File: config.mk
export PLATFORM = asap7
export DESIGN_NAME = alu_issue_ctrl
export DESIGN_NICKNAME = d
export VERILOG_FILES = /design/src/rtl/alu_pkg.sv /design/src/rtl/alu_req_fifo.sv /design/src/rtl/alu_issue_ctrl.sv
export SDC_FILE = /design/constraint.sdc
export NUM_CORES = 1
export LEC_CHECK = 0
export ABC_AREA = 1
export BUFFER_PORTS_ARGS = -buffer_cell BUFx2_ASAP7_75t_R
export CAP_MARGIN = 5
export CORE_MARGIN = 1.2
export CORE_UTILIZATION = 45
export CORNER = BC
export DETAILED_ROUTE_END_ITERATION = 7
export HOLD_SLACK_MARGIN = 8.0
export PLACE_DENSITY = 0.78
export SLEW_MARGIN = 10
export SYNTH_ARGS = -nofsm -noshare
export SYNTH_HDL_FRONTEND = slang
export SYNTH_SLANG_ARGS = --single-unit
export TNS_END_PERCENT = 1
File: constraint.sdc
# times in ps, capacitances in fF
create_clock -name clk -period 440 [get_ports clk]
set_input_delay 22 -clock clk [delete_from_list [all_inputs] [get_ports clk]]
set_output_delay 22 -clock clk [all_outputs]
set_load 1 [all_outputs]
File: src/rtl/alu_pkg.sv
// Shared types and constants for the ALU issue path: default widths, opcode names
// and the issue FSM state encoding.
package alu_pkg;

  localparam int unsigned ALU_WIDTH = 32;
  localparam int unsigned ALU_OPW   = 5;

  localparam logic [ALU_OPW-1:0] OP_08 = 5'b01000;
  localparam logic [ALU_OPW-1:0] OP_09 = 5'b01001;
  localparam logic [ALU_OPW-1:0] OP_0A = 5'b01010;
  localparam logic [ALU_OPW-1:0] OP_0B = 5'b01011;
  localparam logic [ALU_OPW-1:0] OP_0C = 5'b01100;
  localparam logic [ALU_OPW-1:0] OP_0D = 5'b01101;

  typedef enum logic [1:0] {
    StIdle  = 2'd0,
    StIssue = 2'd1,
    StWait  = 2'd2,
    StHold  = 2'd3
  } issue_state_e;

endpackage

File: src/rtl/alu_req_fifo.sv
// Request buffer for the ALU issue controller: DEPTH entries, count-based full/empty,
// head visible combinationally on rdata.
module alu_req_fifo
  import alu_pkg::*;
#(
  parameter int unsigned DW    = ALU_OPW + 2 * ALU_WIDTH,
  parameter int unsigned DEPTH = 4
) (
  input  logic          clk,
  input  logic          rst,
  input  logic          push,
  input  logic [DW-1:0] wdata,
  input  logic          pop,
  output logic [DW-1:0] rdata,
  output logic          full,
  output logic          empty
);

  localparam int unsigned PW = $clog2(DEPTH);
  localparam int unsigned CW = PW + 1;

  logic [DW-1:0] mem_q [DEPTH];
  logic [PW-1:0] wr_ptr_q, wr_ptr_d;
  logic [PW-1:0] rd_ptr_q, rd_ptr_d;
  logic [CW-1:0] count_q, count_d;
  logic          do_push, do_pop;

  assign full    = (count_q == CW'(DEPTH));
  assign empty   = (count_q == '0);
  assign do_push = push && !full;
  assign do_pop  = pop && !empty;
  assign rdata   = mem_q[rd_ptr_q];

  // Pointers wrap naturally because DEPTH is a power of two.
  always_comb begin
    wr_ptr_d = do_push ? wr_ptr_q + PW'(1) : wr_ptr_q;
    rd_ptr_d = do_pop  ? rd_ptr_q + PW'(1) : rd_ptr_q;
    count_d  = count_q + CW'(do_push) - CW'(do_pop);
  end

  always_ff @(posedge clk or posedge rst) begin
    if (rst) begin
      wr_ptr_q <= '0;
      rd_ptr_q <= '0;
      count_q  <= '0;
    end else begin
      wr_ptr_q <= wr_ptr_d;
      rd_ptr_q <= rd_ptr_d;
      count_q  <= count_d;
    end
  end

  always_ff @(posedge clk) begin
    if (do_push) mem_q[wr_ptr_q] <= wdata;
  end

endmodule

File: src/rtl/alu_issue_ctrl.sv
// Issues buffered requests to the ALU one at a time, waits the fixed ALU latency and
// holds the captured result on a valid/ready response port.
module alu_issue_ctrl
  import alu_pkg::*;
#(
  parameter int unsigned WIDTH   = ALU_WIDTH,
  parameter int unsigned OPW     = ALU_OPW,
  parameter int unsigned DEPTH   = 4,
  parameter int unsigned ALU_LAT = 1
) (
  input  logic             clk,
  input  logic             rst,
  input  logic             req_valid,
  output logic             req_ready,
  input  logic [OPW-1:0]   req_opcode,
  input  logic [WIDTH-1:0] req_a,
  input  logic [WIDTH-1:0] req_b,
  output logic [OPW-1:0]   alu_opcode,
  output logic [WIDTH-1:0] alu_a,
  output logic [WIDTH-1:0] alu_b,
  output logic             alu_enable,
  input  logic [WIDTH-1:0] alu_out,
  output logic             rsp_valid,
  input  logic             rsp_ready,
  output logic [OPW-1:0]   rsp_opcode,
  output logic [WIDTH-1:0] rsp_result
);

  localparam int unsigned DW   = OPW + 2 * WIDTH;
  localparam int unsigned CNTW = $clog2(ALU_LAT + 1);

  logic             fifo_full, fifo_empty, fifo_pop;
  logic [DW-1:0]    fifo_rdata;
  logic [OPW-1:0]   head_op;
  logic [WIDTH-1:0] head_a, head_b;

  issue_state_e     state_q, state_d;
  logic [CNTW-1:0]  cnt_q, cnt_d;
  logic [OPW-1:0]   alu_opcode_q, alu_opcode_d;
  logic [WIDTH-1:0] alu_a_q, alu_a_d, alu_b_q, alu_b_d;
  logic             alu_enable_q, alu_enable_d;
  logic             rsp_valid_q, rsp_valid_d;
  logic [OPW-1:0]   rsp_opcode_q, rsp_opcode_d;
  logic [WIDTH-1:0] rsp_result_q, rsp_result_d;

  assign req_ready = !rst && !fifo_full;
  assign {head_op, head_a, head_b} = fifo_rdata;

  alu_req_fifo #(
    .DW   (DW),
    .DEPTH(DEPTH)
  ) u_req_fifo (
    .clk  (clk),
    .rst  (rst),
    .push (req_valid && req_ready),
    .wdata({req_opcode, req_a, req_b}),
    .pop  (fifo_pop),
    .rdata(fifo_rdata),
    .full (fifo_full),
    .empty(fifo_empty)
  );

  always_comb begin
    state_d      = state_q;
    cnt_d        = cnt_q;
    alu_opcode_d = alu_opcode_q;
    alu_a_d      = alu_a_q;
    alu_b_d      = alu_b_q;
    alu_enable_d = 1'b0;
    rsp_valid_d  = rsp_valid_q;
    rsp_opcode_d = rsp_opcode_q;
    rsp_result_d = rsp_result_q;
    fifo_pop     = 1'b0;
    case (state_q)
      StIdle:  fifo_pop = !fifo_empty;
      StIssue: begin
        cnt_d   = CNTW'(ALU_LAT);
        state_d = StWait;
      end
      StWait: begin
        if (cnt_q == CNTW'(1)) begin
          cnt_d        = '0;
          rsp_valid_d  = 1'b1;
          rsp_result_d = alu_out;
          rsp_opcode_d = alu_opcode_q;
          state_d      = StHold;
        end else begin
          cnt_d = cnt_q - CNTW'(1);
        end
      end
      StHold: begin
        if (rsp_ready) begin
          rsp_valid_d = 1'b0;
          state_d     = StIdle;
          fifo_pop    = !fifo_empty;
        end
      end
      default: state_d = StIdle;
    endcase
    // Any pop, from idle or straight out of a completed handshake, starts a new issue.
    if (fifo_pop) begin
      alu_opcode_d = head_op;
      alu_a_d      = head_a;
      alu_b_d      = head_b;
      alu_enable_d = 1'b1;
      state_d      = StIssue;
    end
  end

  always_ff @(posedge clk or posedge rst) begin
    if (rst) begin
      state_q      <= StIdle;
      cnt_q        <= '0;
      alu_opcode_q <= '0;
      alu_a_q      <= '0;
      alu_b_q      <= '0;
      alu_enable_q <= 1'b0;
      rsp_valid_q  <= 1'b0;
      rsp_opcode_q <= '0;
      rsp_result_q <= '0;
    end else begin
      state_q      <= state_d;
      cnt_q        <= cnt_d;
      alu_opcode_q <= alu_opcode_d;
      alu_a_q      <= alu_a_d;
      alu_b_q      <= alu_b_d;
      alu_enable_q <= alu_enable_d;
      rsp_valid_q  <= rsp_valid_d;
      rsp_opcode_q <= rsp_opcode_d;
      rsp_result_q <= rsp_result_d;
    end
  end

  assign alu_opcode = alu_opcode_q;
  assign alu_a      = alu_a_q;
  assign alu_b      = alu_b_q;
  assign alu_enable = alu_enable_q;
  assign rsp_valid  = rsp_valid_q;
  assign rsp_opcode = rsp_opcode_q;
  assign rsp_result = rsp_result_q;

endmodule
==> results.py, run 1 <==
metrics = {
    "sta": {
        "tns_ps": 0,
        "rsz0062_at_grt": "no",
        "relSlewSlack": 0.137,
        "finalHoldViolations": 0,
        "tightest_slew_ps": 276,
        "slew_violations": 0,
        "period_share": 0.723,
        "setup_viol": 0,
        "min_period_ps": 318,
        "clock.fmax_mhz": 3140,
        "finalClockSkew_ps": 6.64,
    },
    "setup_path": {
        "r2r_cells": 7,
        "end_kind": "register",
        "critPathTopFamily": "buffers and inverters",
        "r2r-end": "u_req_fifo.mem_q[1][26]",
        "path_class": "register to register",
        "arrival_ps": 376,
        "worstPathCellList": "BUFx6f > INVx3 > NOR2x2 > BUFx3 > AO21x1 > OAI21x1 > BUFx2",
        "cpPeakStageDelay_ps": 46,
        "required_ps": 498,
        "r2r_start": "u_req_fifo.wr_ptr_q[1]",
        "crit_path_max_fanout": 95,
        "rrSetupSlack_ps": 122,
        "startpoint": "u_req_fifo.wr_ptr_q[1]",
        "critPathLaunchType": "register",
        "worst-path-buf-inv": 4,
        "cpMaxStageDelayCell": "DFFASRHQNx1",
    },
    "drt": {
        "vias": 22000,
        "avgViaCountPerCell": 6.80,
        "drt_wl_total_mm": 6.83,
        "drt_iter0_drc": 420,
        "avgRoutedWirePerCell_um": 2.11,
        "drt-pass1-iter-count": 4,
        "drc": 0,
        "ant_nets": 0,
    },
    "cells_and_area": {
        "final_util": 0.556,
        "antenna_cells": 0,
        "fillers": 3158,
        "drive_gt1_frac": 0.335,
        "finish.instance_area_um2": 360,
        "syn2layout_area_growth_pct": 22.2,
        "nets": 3089,
        "final_cell_mix": "BUFx2 (732), OAI21x1 (369), INVx1 (358)",
        "final_common_cell": "BUFx2",
    },
    "power_and_ir_drop": {
        "ir_drop_mv": 11.4,
        "comb_power_share": 0.534,
        "p_int_w": 0.00491,
        "powerDensity_mw_per_mm2": 23200,
        "power.switching_w": 0.00346,
        "p_leak_nw": 189,
        "switching_share": 0.414,
        "power_frac_clock": 0.114,
        "power_frac_seq": 0.352,
    },
    "clock_tree": {
        "cts.sinks": 394,
        "worstSkewPairLatency_ps": 69,
        "cts_root_buf": "BUFx8",
        "cts_max_level": 1,
        "cts_hold_buf": 514,
        "cts_setup_buffers": 0,
        "tritoncts": "done",
        "path_clk_slew_ps": 19,
        "cts_resized": 0,
        "cts_made_buffers": 21,
        "cts_buffer_depth": 3,
    },
    "placed_design": {
        "dp_hpwl_mm": 4.01,
        "io_buffers": 213,
        "placed_cell_area_um2": 314,
        "routabilityCongestion": 0.552,
    },
    "global_route": {
        "use_m2": 0.231,
        "grt_pass1_wl_mm": 10.8,
        "use_m3": 0.228,
        "m4_usage": 0.0203,
        "grt_use_total": 0.103,
        "grt_pass1_vias": 21100,
        "grt_overflow": 0,
        "busiest_layer": "M2",
        "grt_max_degree": 108,
    },
    "logic_synthesis": {
        "postSynthCellCount": 2252,
        "yosysSeqAreaShare": 0.425,
        "yosysTopAreaCell": "DFFHQNx1",
        "ys_warn_count": 1,
        "synth_area_per_cell_um2": 0.131,
        "netlist.area_leader.share": 0.273,
        "synth.distinct_cells": 22,
        "synth_area_um2": 295,
        "synth.area.top_cells": "DFFHQNx1 (27%), DFFASRHQNx1 (15%), OAI21x1 (15%)",
        "synth_seq_cells": 394,
    },
    "hold_path": {
        "hp-class": "input pin to asynchronous set/reset pin",
    },
    "die": {
        "rows": 94,
        "start_util": 0.455,
        "die_h_um": 28.0,
        "die_x_um": 28.0,
        "die_area_um2": 784,
        "io_pins": 214,
        "coreArea_um2": 648,
    },
    "run": {
        "cap_violations": 0,
    },
    "status": {
        "outcome": "finished, final reports clean",
    },
}
## metal layers
| layer | wire length, um | share of wire |
|---|---|---|
| M7 | 0 | 0 |
| M3 | 3530 | 0.52 |
| M2 | 2460 | 0.36 |
| M6 | 0 | 0 |
| M5 | 165 | 0.024 |
| M4 | 668 | 0.098 |
## cell type report
type / count / area, um2 / share of cell area
multi-input combinational: 1323 / 142 / 0.393
timing repair buffer: 763 / 57.2 / 0.159
tie: 118 / 5.16 / 0.0143
clock inverter: 7 / 0.860 / 0.00239
tap: 236 / 6.88 / 0.0191
sequential: 394 / 125 / 0.348
clock buffer: 30 / 7.41 / 0.0206
inverter: 362 / 15.9 / 0.0442
## flip-flops by register name, summed over array words and instances, names as in the netlist, 2 cells and up
register and cells:
u_req_fifo.mem_q 276, alu_a 32, alu_b 32, rsp_result 32, alu_opcode 5, rsp_opcode 5
u_req_fifo.count_q 3, state_q 2, u_req_fifo.rd_ptr_q 2, u_req_fifo.wr_ptr_q 2
## cell families (layout without fill, tap and decap cells)
family / after synthesis / in the layout / synth area share
and+or+nand+nor: 579 / 579 / 0.207
AOI/OAI and AO/OA: 736 / 736 / 0.267
other: 1 / 118 / 0.000148
DFF: 394 / 394 / 0.425
xor gates and xnor gates: 7 / 7 / 0.00381
adders and majority gates: 1 / 1 / 0.000692
buffers and inverters: 534 / 1162 / 0.0968
## worst max-delay path by stage
stage                                    endpoint  slack, ps  cells after the start
after global routing      u_req_fifo.mem_q[2][56]        111                      9
after global placement    u_req_fifo.mem_q[2][22]        129                      9
after floorplan             u_req_fifo.count_q[2]         92                      7
after CTS                 u_req_fifo.mem_q[2][56]        127                      9
final                     u_req_fifo.mem_q[1][26]        122                      7
after detailed placement  u_req_fifo.mem_q[2][32]        130                      9
## synthesized netlist by cell type
library cell / instances
BUFx3: 11
OR3x1: 1
OA21x2: 164
DFFHQNx1: 276
NAND3x1: 138
NOR3x1: 4
DFFASRHQNx1: 118
AOI21x1: 1
FAx1: 1
NOR2x2: 1
AO21x1: 184
NOR2x1: 194
AND2x2: 19
OAI21x1: 369
NAND2x1: 219
TIEHIx1: 1
XOR2x2: 7
INVx1: 362
BUFx2: 161
OAI22x1: 18
AND3x1: 1
NAND2x2: 2
## power by group through the flow
stage	Sequential [W]	Combinational [W]	Clock, W
5_1_grt	0.00298	0.00466	0.000996
3_3_place_gp	0.00298	0.00408	0
4_1_cts	0.00295	0.00444	0.000960
2_1_floorplan	0.00294	0.00358	0
3_5_place_dp	0.00299	0.00413	0
6_report	0.00295	0.00447	0.000957
## through the flow
stage	setup WS [ps]	cells	total power, W	hold WS [ps]
after floorplan	91.7	2369	0.00651	26.6
after detailed placement	130	2681	0.00712	38.2
final	122	3233	0.00838	5.79
after global placement	129	2681	0.00705	38.1
after global routing	111	3233	0.00864	8.85
after CTS	127	3232	0.00835	8.05
## tightest hold or removal path, cell delays in order
cell and delay [ps]:
BUFx2 11, BUFx2 12, BUFx2 14, INVx3 7, BUFx6f 32
No activity file was read; power rests on OpenSTA's default activity.
==> run 2, diff against run 1 <==
Settings changed: PLACE_DENSITY 0.78 to 0.75.
Clock period 440 ps to 325 ps, I/O delays scaled along.
==> run 2 against run 1 <==
Combinational power rose by 36%; first-iteration DRC count decreased by 6.2%; utilization up 1.1 points; sequential power is 36% higher; routed wire length increased by 2.3%; total power is 37% higher; hold slack better by 6.2 ps; setup slack got worse by 82 ps; non-clock buffer count rose by 82; final area increased by 2.1%; via count rose by 2.5%; critical path type unchanged; critical endpoint is now u_req_fifo.mem_q[2][60]; largest cell class unchanged; largest power group unchanged.
==> results.py, run 2 (synthesis gave the netlist of run 1 again) <==
metrics = {
    "status": {
        "outcome": "finished, final reports clean",
    },
    "die": {
        "rows": 94,
        "die_x_um": 28.0,
        "die_h_um": 28.0,
        "start_util": 0.455,
        "coreArea_um2": 648,
        "io_pins": 214,
        "die_area_um2": 784,
    },
    "sta": {
        "setup_viol": 0,
        "tns_ps": 0,
        "rsz0062_at_grt": "no",
        "min_period_ps": 285,
        "finalHoldViolations": 0,
        "finalClockSkew_ps": 7.34,
        "period_share": 0.876,
        "slew_violations": 0,
        "relSlewSlack": 0.365,
        "tightest_slew_ps": 203,
        "clock.fmax_mhz": 3510,
    },
    "setup_path": {
        "cpMaxStageDelayCell": "DFFASRHQNx1",
        "startpoint": "u_req_fifo.count_q[0]",
        "r2r_start": "u_req_fifo.count_q[0]",
        "worstPathCellList": "NAND2x1 > OAI21x1 > NOR2x2 > NAND2x2 > BUFx6f > OAI21x1 > NAND2x1 > BUFx2",
        "critPathTopFamily": "simple AND/OR/NAND/NOR gates",
        "arrival_ps": 346,
        "end_kind": "register",
        "path_class": "register to register",
        "cpPeakStageDelay_ps": 54,
        "crit_path_max_fanout": 20,
        "required_ps": 386,
        "worst-path-buf-inv": 2,
        "critPathLaunchType": "register",
    },
    "clock_tree": {
        "cts_setup_buffers": 0,
        "cts_made_buffers": 21,
        "cts_max_level": 1,
        "cts_buffer_depth": 3,
        "cts_hold_buf": 548,
        "path_clk_slew_ps": 17,
        "cts.sinks": 394,
        "worstSkewPairLatency_ps": 70,
        "cts_resized": 0,
        "tritoncts": "done",
        "cts_root_buf": "BUFx8",
    },
    "placed_design": {
        "routabilityCongestion": 0.547,
        "dp_hpwl_mm": 4.18,
        "io_buffers": 213,
    },
    "power_and_ir_drop": {
        "powerDensity_mw_per_mm2": 31300,
        "p_leak_nw": 195,
        "ir_drop_mv": 19.4,
        "totalPowerFinal_w": 0.0115,
    },
    "drt": {
        "avgRoutedWirePerCell_um": 2.11,
        "vias": 22500,
        "drc": 0,
        "ant_nets": 0,
        "avgViaCountPerCell": 6.79,
        "drt-pass1-iter-count": 4,
        "drt_iter0_drc": 394,
        "drt_wl_total_mm": 6.98,
    },
    "global_route": {
        "grt_overflow": 0,
        "grt_pass1_vias": 21600,
        "grt_max_degree": 126,
        "grt_pass1_wl_mm": 10.9,
        "grt_use_total": 0.104,
    },
    "hold_path": {
        "hp-class": "input pin to register",
        "hold_start": "req_b[23]",
    },
    "cells_and_area": {
        "final_common_cell": "BUFx2",
        "regMostFlops": "u_req_fifo.mem_q",
        "antenna_cells": 0,
        "nets": 3171,
        "final_cell_mix": "BUFx2 (799), OAI21x1 (369), INVx1 (358)",
        "drive_gt1_frac": 0.353,
        "fillers": 3241,
        "syn2layout_area_growth_pct": 24.7,
        "largest_register_ffs": 276,
    },
    "run": {
        "cap_violations": 0,
    },
}
run 2: cell count changes in the layout (fill, tap and decap cells not counted), moves of 2 or more:
cell and delta:
BUFx2 +67, BUFx6f +6, BUFx3 +5, INVx3 -3, BUFx12 +4, INVx4 +2
BUFx4f -2
run 2: path summary, 6_finish.rpt:
check,to,cells after the start,slack (ps)
max in group asynchronous,alu_a[17],8,227
setup / recovery,u_req_fifo.mem_q[2][60],8,40
min in group asynchronous,rsp_result[26],8,22
hold reg to reg,alu_b[19],1,38
hold / removal,u_req_fifo.mem_q[0][23],7,12
setup reg to reg,u_req_fifo.mem_q[2][60],8,40
run 2: per-stage QoR:
| stage | util | setup WS [ps] | cells | cell area (um2) | hold slack (ps) |
|---|---|---|---|---|---|
| final | 0.567 | 40.2 | 3316 | 368 | 11.9 |
| after global routing | 0.567 | 32.8 | 3316 | 368 | 9.80 |
| after CTS | 0.563 | 46.4 | 3278 | 365 | -9.85 |
| after detailed placement | 0.487 | 51.7 | 2692 | 316 | 23.1 |
| after global placement | 0.487 | 55.6 | 2692 | 316 | 23.0 |
| after floorplan | - | 34.2 | 2369 | 300 | 20.9 |
run 2: cell type report:
class,instances,area [um2],area share
Clock buffer,31,8.54,0.0232
Clock inverter,7,0.671,0.00182
Inverter,362,15.9,0.0433
Multi-Input combinational cell,1323,142,0.385
Sequential cell,394,125,0.341
Tap cell,236,6.88,0.0187
Tie cell,118,5.16,0.0140
Timing Repair Buffer,845,63.7,0.173
run 2: worst min-delay path, delay by kind of cell:
| kind | cells | cell delay (ps) |
|---|---|---|
| compound gates | 1 | 7 |
| buf+inv | 6 | 73 |
run 2: power breakdown:
part / switching (W) / leakage, nW / internal (W) / total (W)
Sequential: 0.000580 / 56.6 / 0.00342 / 0.00400
Clock: 0.000667 / 9.00 / 0.000760 / 0.00143
Combinational: 0.00348 / 130 / 0.00259 / 0.00607
Total: 0.00473 / 195 / 0.00677 / 0.0115
run 2: routing by layer:
| metal | vias to the layer above | wire [um] | track usage |
|---|---|---|---|
| M1 | 8637 | - | - |
| M2 | 12400 | 2510 | 0.237 |
| M3 | 1291 | 3650 | 0.231 |
| M4 | 159 | 663 | 0.0164 |
| M5 | 0 | 166 | 0.0174 |
| M6 | 0 | 0 | 0 |
| M7 | - | 0 | 0 |
==> run 3, diff against run 2 <==
Settings changed: ABC_AREA 1 to 0, BUFFER_PORTS_ARGS -buffer_cell BUFx2_ASAP7_75t_R to not set, DONT_BUFFER_PORTS set to 1, PLACE_DENSITY 0.75 to 0.72.
==> run 3 against run 2 <==
Via count shrank 16%; die area shrank 12%; clock power is essentially flat; routed wire length shrank 18%; first-iteration DRC count shrank 7.4%; synthesized cell count shrank 17%; final area shrank 14%; utilization grew 0.13 points; global-route usage shrank 1.5 points; cell count shrank 15%; sequential power grew 5.5%; critical path type unchanged.
==> results.py, run 3 <==
metrics = {
    "setup_path": {
        "arrival_ps": 330,
        "rrSetupSlack_ps": 49,
        "worstPathCellList": "OR3x1 > AO21x2 > INVx2 > BUFx3 > AND2x2 > XNOR2x1",
        "critPathLaunchType": "register",
        "worst-path-buf-inv": 2,
        "critPathTopFamily": "buffers and inverters",
        "r2r-end": "u_req_fifo.rd_ptr_q[1]",
        "path_class": "register to register",
        "cpPeakStageDelay_ps": 64,
        "r2r_cells": 6,
        "crit_path_max_fanout": 72,
        "required_ps": 379,
        "end_kind": "register",
        "cp.depth": 6,
        "r2r_start": "state_q[1]",
        "cpMaxStageDelayCell": "DFFASRHQNx1",
    },
    "cells_and_area": {
        "final_common_cell": "BUFx2",
        "final_util": 0.569,
        "nets": 2745,
        "antenna_cells": 0,
        "drive_gt1_frac": 0.487,
        "regMostFlops": "u_req_fifo.mem_q",
        "syn2layout_area_growth_pct": 23.7,
        "final_cell_mix": "BUFx2 (731), NOR2x1 (277), DFFHQNx1 (276)",
        "largest_register_ffs": 276,
        "fin_cells": 2829,
    },
    "placed_design": {
        "io_buffers": 0,
        "place_ws_ps": 61.0,
        "placed_cells": 2059,
        "dp_hpwl_mm": 3.14,
        "routabilityCongestion": 0.543,
    },
    "global_route": {
        "grt_overflow": 0,
        "grt_pass1_vias": 16200,
        "grt_use_total": 0.0887,
        "grt_max_degree": 73,
        "grt_pass1_wl_mm": 8.23,
    },
    "drt": {
        "drt_iter0_drc": 365,
        "wl_m3_mm": 2.88,
        "drc": 0,
        "avgViaCountPerCell": 6.68,
        "vias": 18900,
        "wl_m4_um": 513,
        "drt_wl_total_mm": 5.69,
        "avgRoutedWirePerCell_um": 2.01,
        "ant_nets": 0,
        "drt-pass1-iter-count": 4,
        "wl_m2_mm": 2.11,
    },
    "sta": {
        "slew_violations": 0,
        "finalHoldViolations": 0,
        "tightest_slew_ps": 194,
        "setup_viol": 0,
        "min_period_ps": 276,
        "fin_hold_ws_ps": 6.35,
        "relSlewSlack": 0.393,
        "tns_ps": 0,
        "setup_ws_ps": 48.6,
        "period_share": 0.850,
        "finalClockSkew_ps": 7.66,
        "clock.fmax_mhz": 3620,
        "rsz0062_at_grt": "no",
    },
    "logic_synthesis": {
        "ys_warn_count": 1,
        "yosysTopAreaCell": "DFFHQNx1",
        "postSynthCellCount": 1861,
        "synth.most_common_cell": "NOR2x1",
        "synth_seq_cells": 394,
        "synth.area.top_cells": "DFFHQNx1 (31%), DFFASRHQNx1 (17%), NOR2x1 (9.4%)",
        "yosysSeqAreaShare": 0.487,
        "synth-async-reset-ratio": 0.299,
        "synth_area_um2": 257,
        "synth_area_per_cell_um2": 0.138,
        "synth.distinct_cells": 27,
        "netlist.area_leader.share": 0.313,
        "synth_ff_type": "DFFHQNx1",
        "yosys-top-cells-count": "NOR2x1 (277), DFFHQNx1 (276), INVx1 (256)",
    },
    "clock_tree": {
        "cts_resized": 0,
        "cts_root_buf": "BUFx8",
        "cts_made_buffers": 22,
        "cts_setup_buffers": 0,
        "cts.sinks": 394,
        "cts_max_level": 1,
        "cts_hold_buf": 422,
        "worstSkewPairLatency_ps": 73,
        "tritoncts": "done",
        "cts_buffer_depth": 3,
        "path_clk_slew_ps": 14,
    },
    "status": {
        "outcome": "finished, final reports clean",
    },
    "run": {
        "cap_violations": 0,
    },
    "die": {
        "coreArea_um2": 559,
        "io_pins": 214,
        "rows": 87,
        "die_area_um2": 692,
        "die_x_um": 26.3,
        "start_util": 0.460,
        "die_h_um": 26.3,
    },
    "power_and_ir_drop": {
        "powerDensity_mw_per_mm2": 33700,
        "p_leak_nw": 179,
        "ir_drop_mv": 9.44,
    },
    "hold_path": {
        "hp-class": "input pin to asynchronous set/reset pin",
    },
}
==> run 3: layer usage <==
metal | vias to the layer above | GRT usage | part of all wire
M1 | 7392 | - | -
M3 | 1021 | 0.185 | 0.51
M4 | 188 | 0.0245 | 0.090
M2 | 10300 | 0.201 | 0.37
M7 | - | 0 | 0
M6 | 0 | 0 | 0
M5 | 0 | 0.0210 | 0.034
==> run 3: where the power goes <==
group          switching (W)  internal (W)
combinational        0.00211       0.00298
clock               0.000677      0.000751
sequential          0.000695       0.00352
==> run 3: worst max path at each step <==
stage | start | to | slack [ps]
2_1_floorplan | rst | u_req_fifo.count_q[2] | 49
3_3_place_gp | state_q[1] | u_req_fifo.rd_ptr_q[1] | 62
3_5_place_dp | state_q[1] | u_req_fifo.rd_ptr_q[1] | 61
4_1_cts | state_q[1] | u_req_fifo.rd_ptr_q[1] | 56
5_1_grt | state_q[1] | u_req_fifo.rd_ptr_q[1] | 43
6_report | state_q[1] | u_req_fifo.rd_ptr_q[1] | 49
==> run 3: layout make-up <==
class,count,area (um2)
clock buffer,32,8.47
clock inverter,8,0.860
fill,2474,241
inverter,258,11.3
multi-input combinational,1076,104
sequential,394,125
tap,174,5.07
tie,118,5.16
timing repair buffer,769,57.6
==> run 3: stage by stage <==
stage	cell area [um2]	power [W]
global placement	256	0.00835
finish	318	0.0107
CTS	296	0.0103
floorplan	262	0.00820
detailed placement	256	0.00841
global route	318	0.0111
==> run 3: cells by family (layout without fill, tap and decap cells) <==
group           Yosys count  count (layout)  synth area share
simple gates            536             536             0.184
xor+xnor                  7               7           0.00442
other cells               1             118          0.000170
flops                   394             394             0.487
buf+inv                 390            1067             0.107
fa+ha+maj                 1               1          0.000794
compound gates          532             532             0.216
==> run 3: tightest hold or removal path: stages <==
cell and delay (ps):
BUFx2 10, BUFx2 12, BUFx2 13, INVx3 7
BUFx3 30
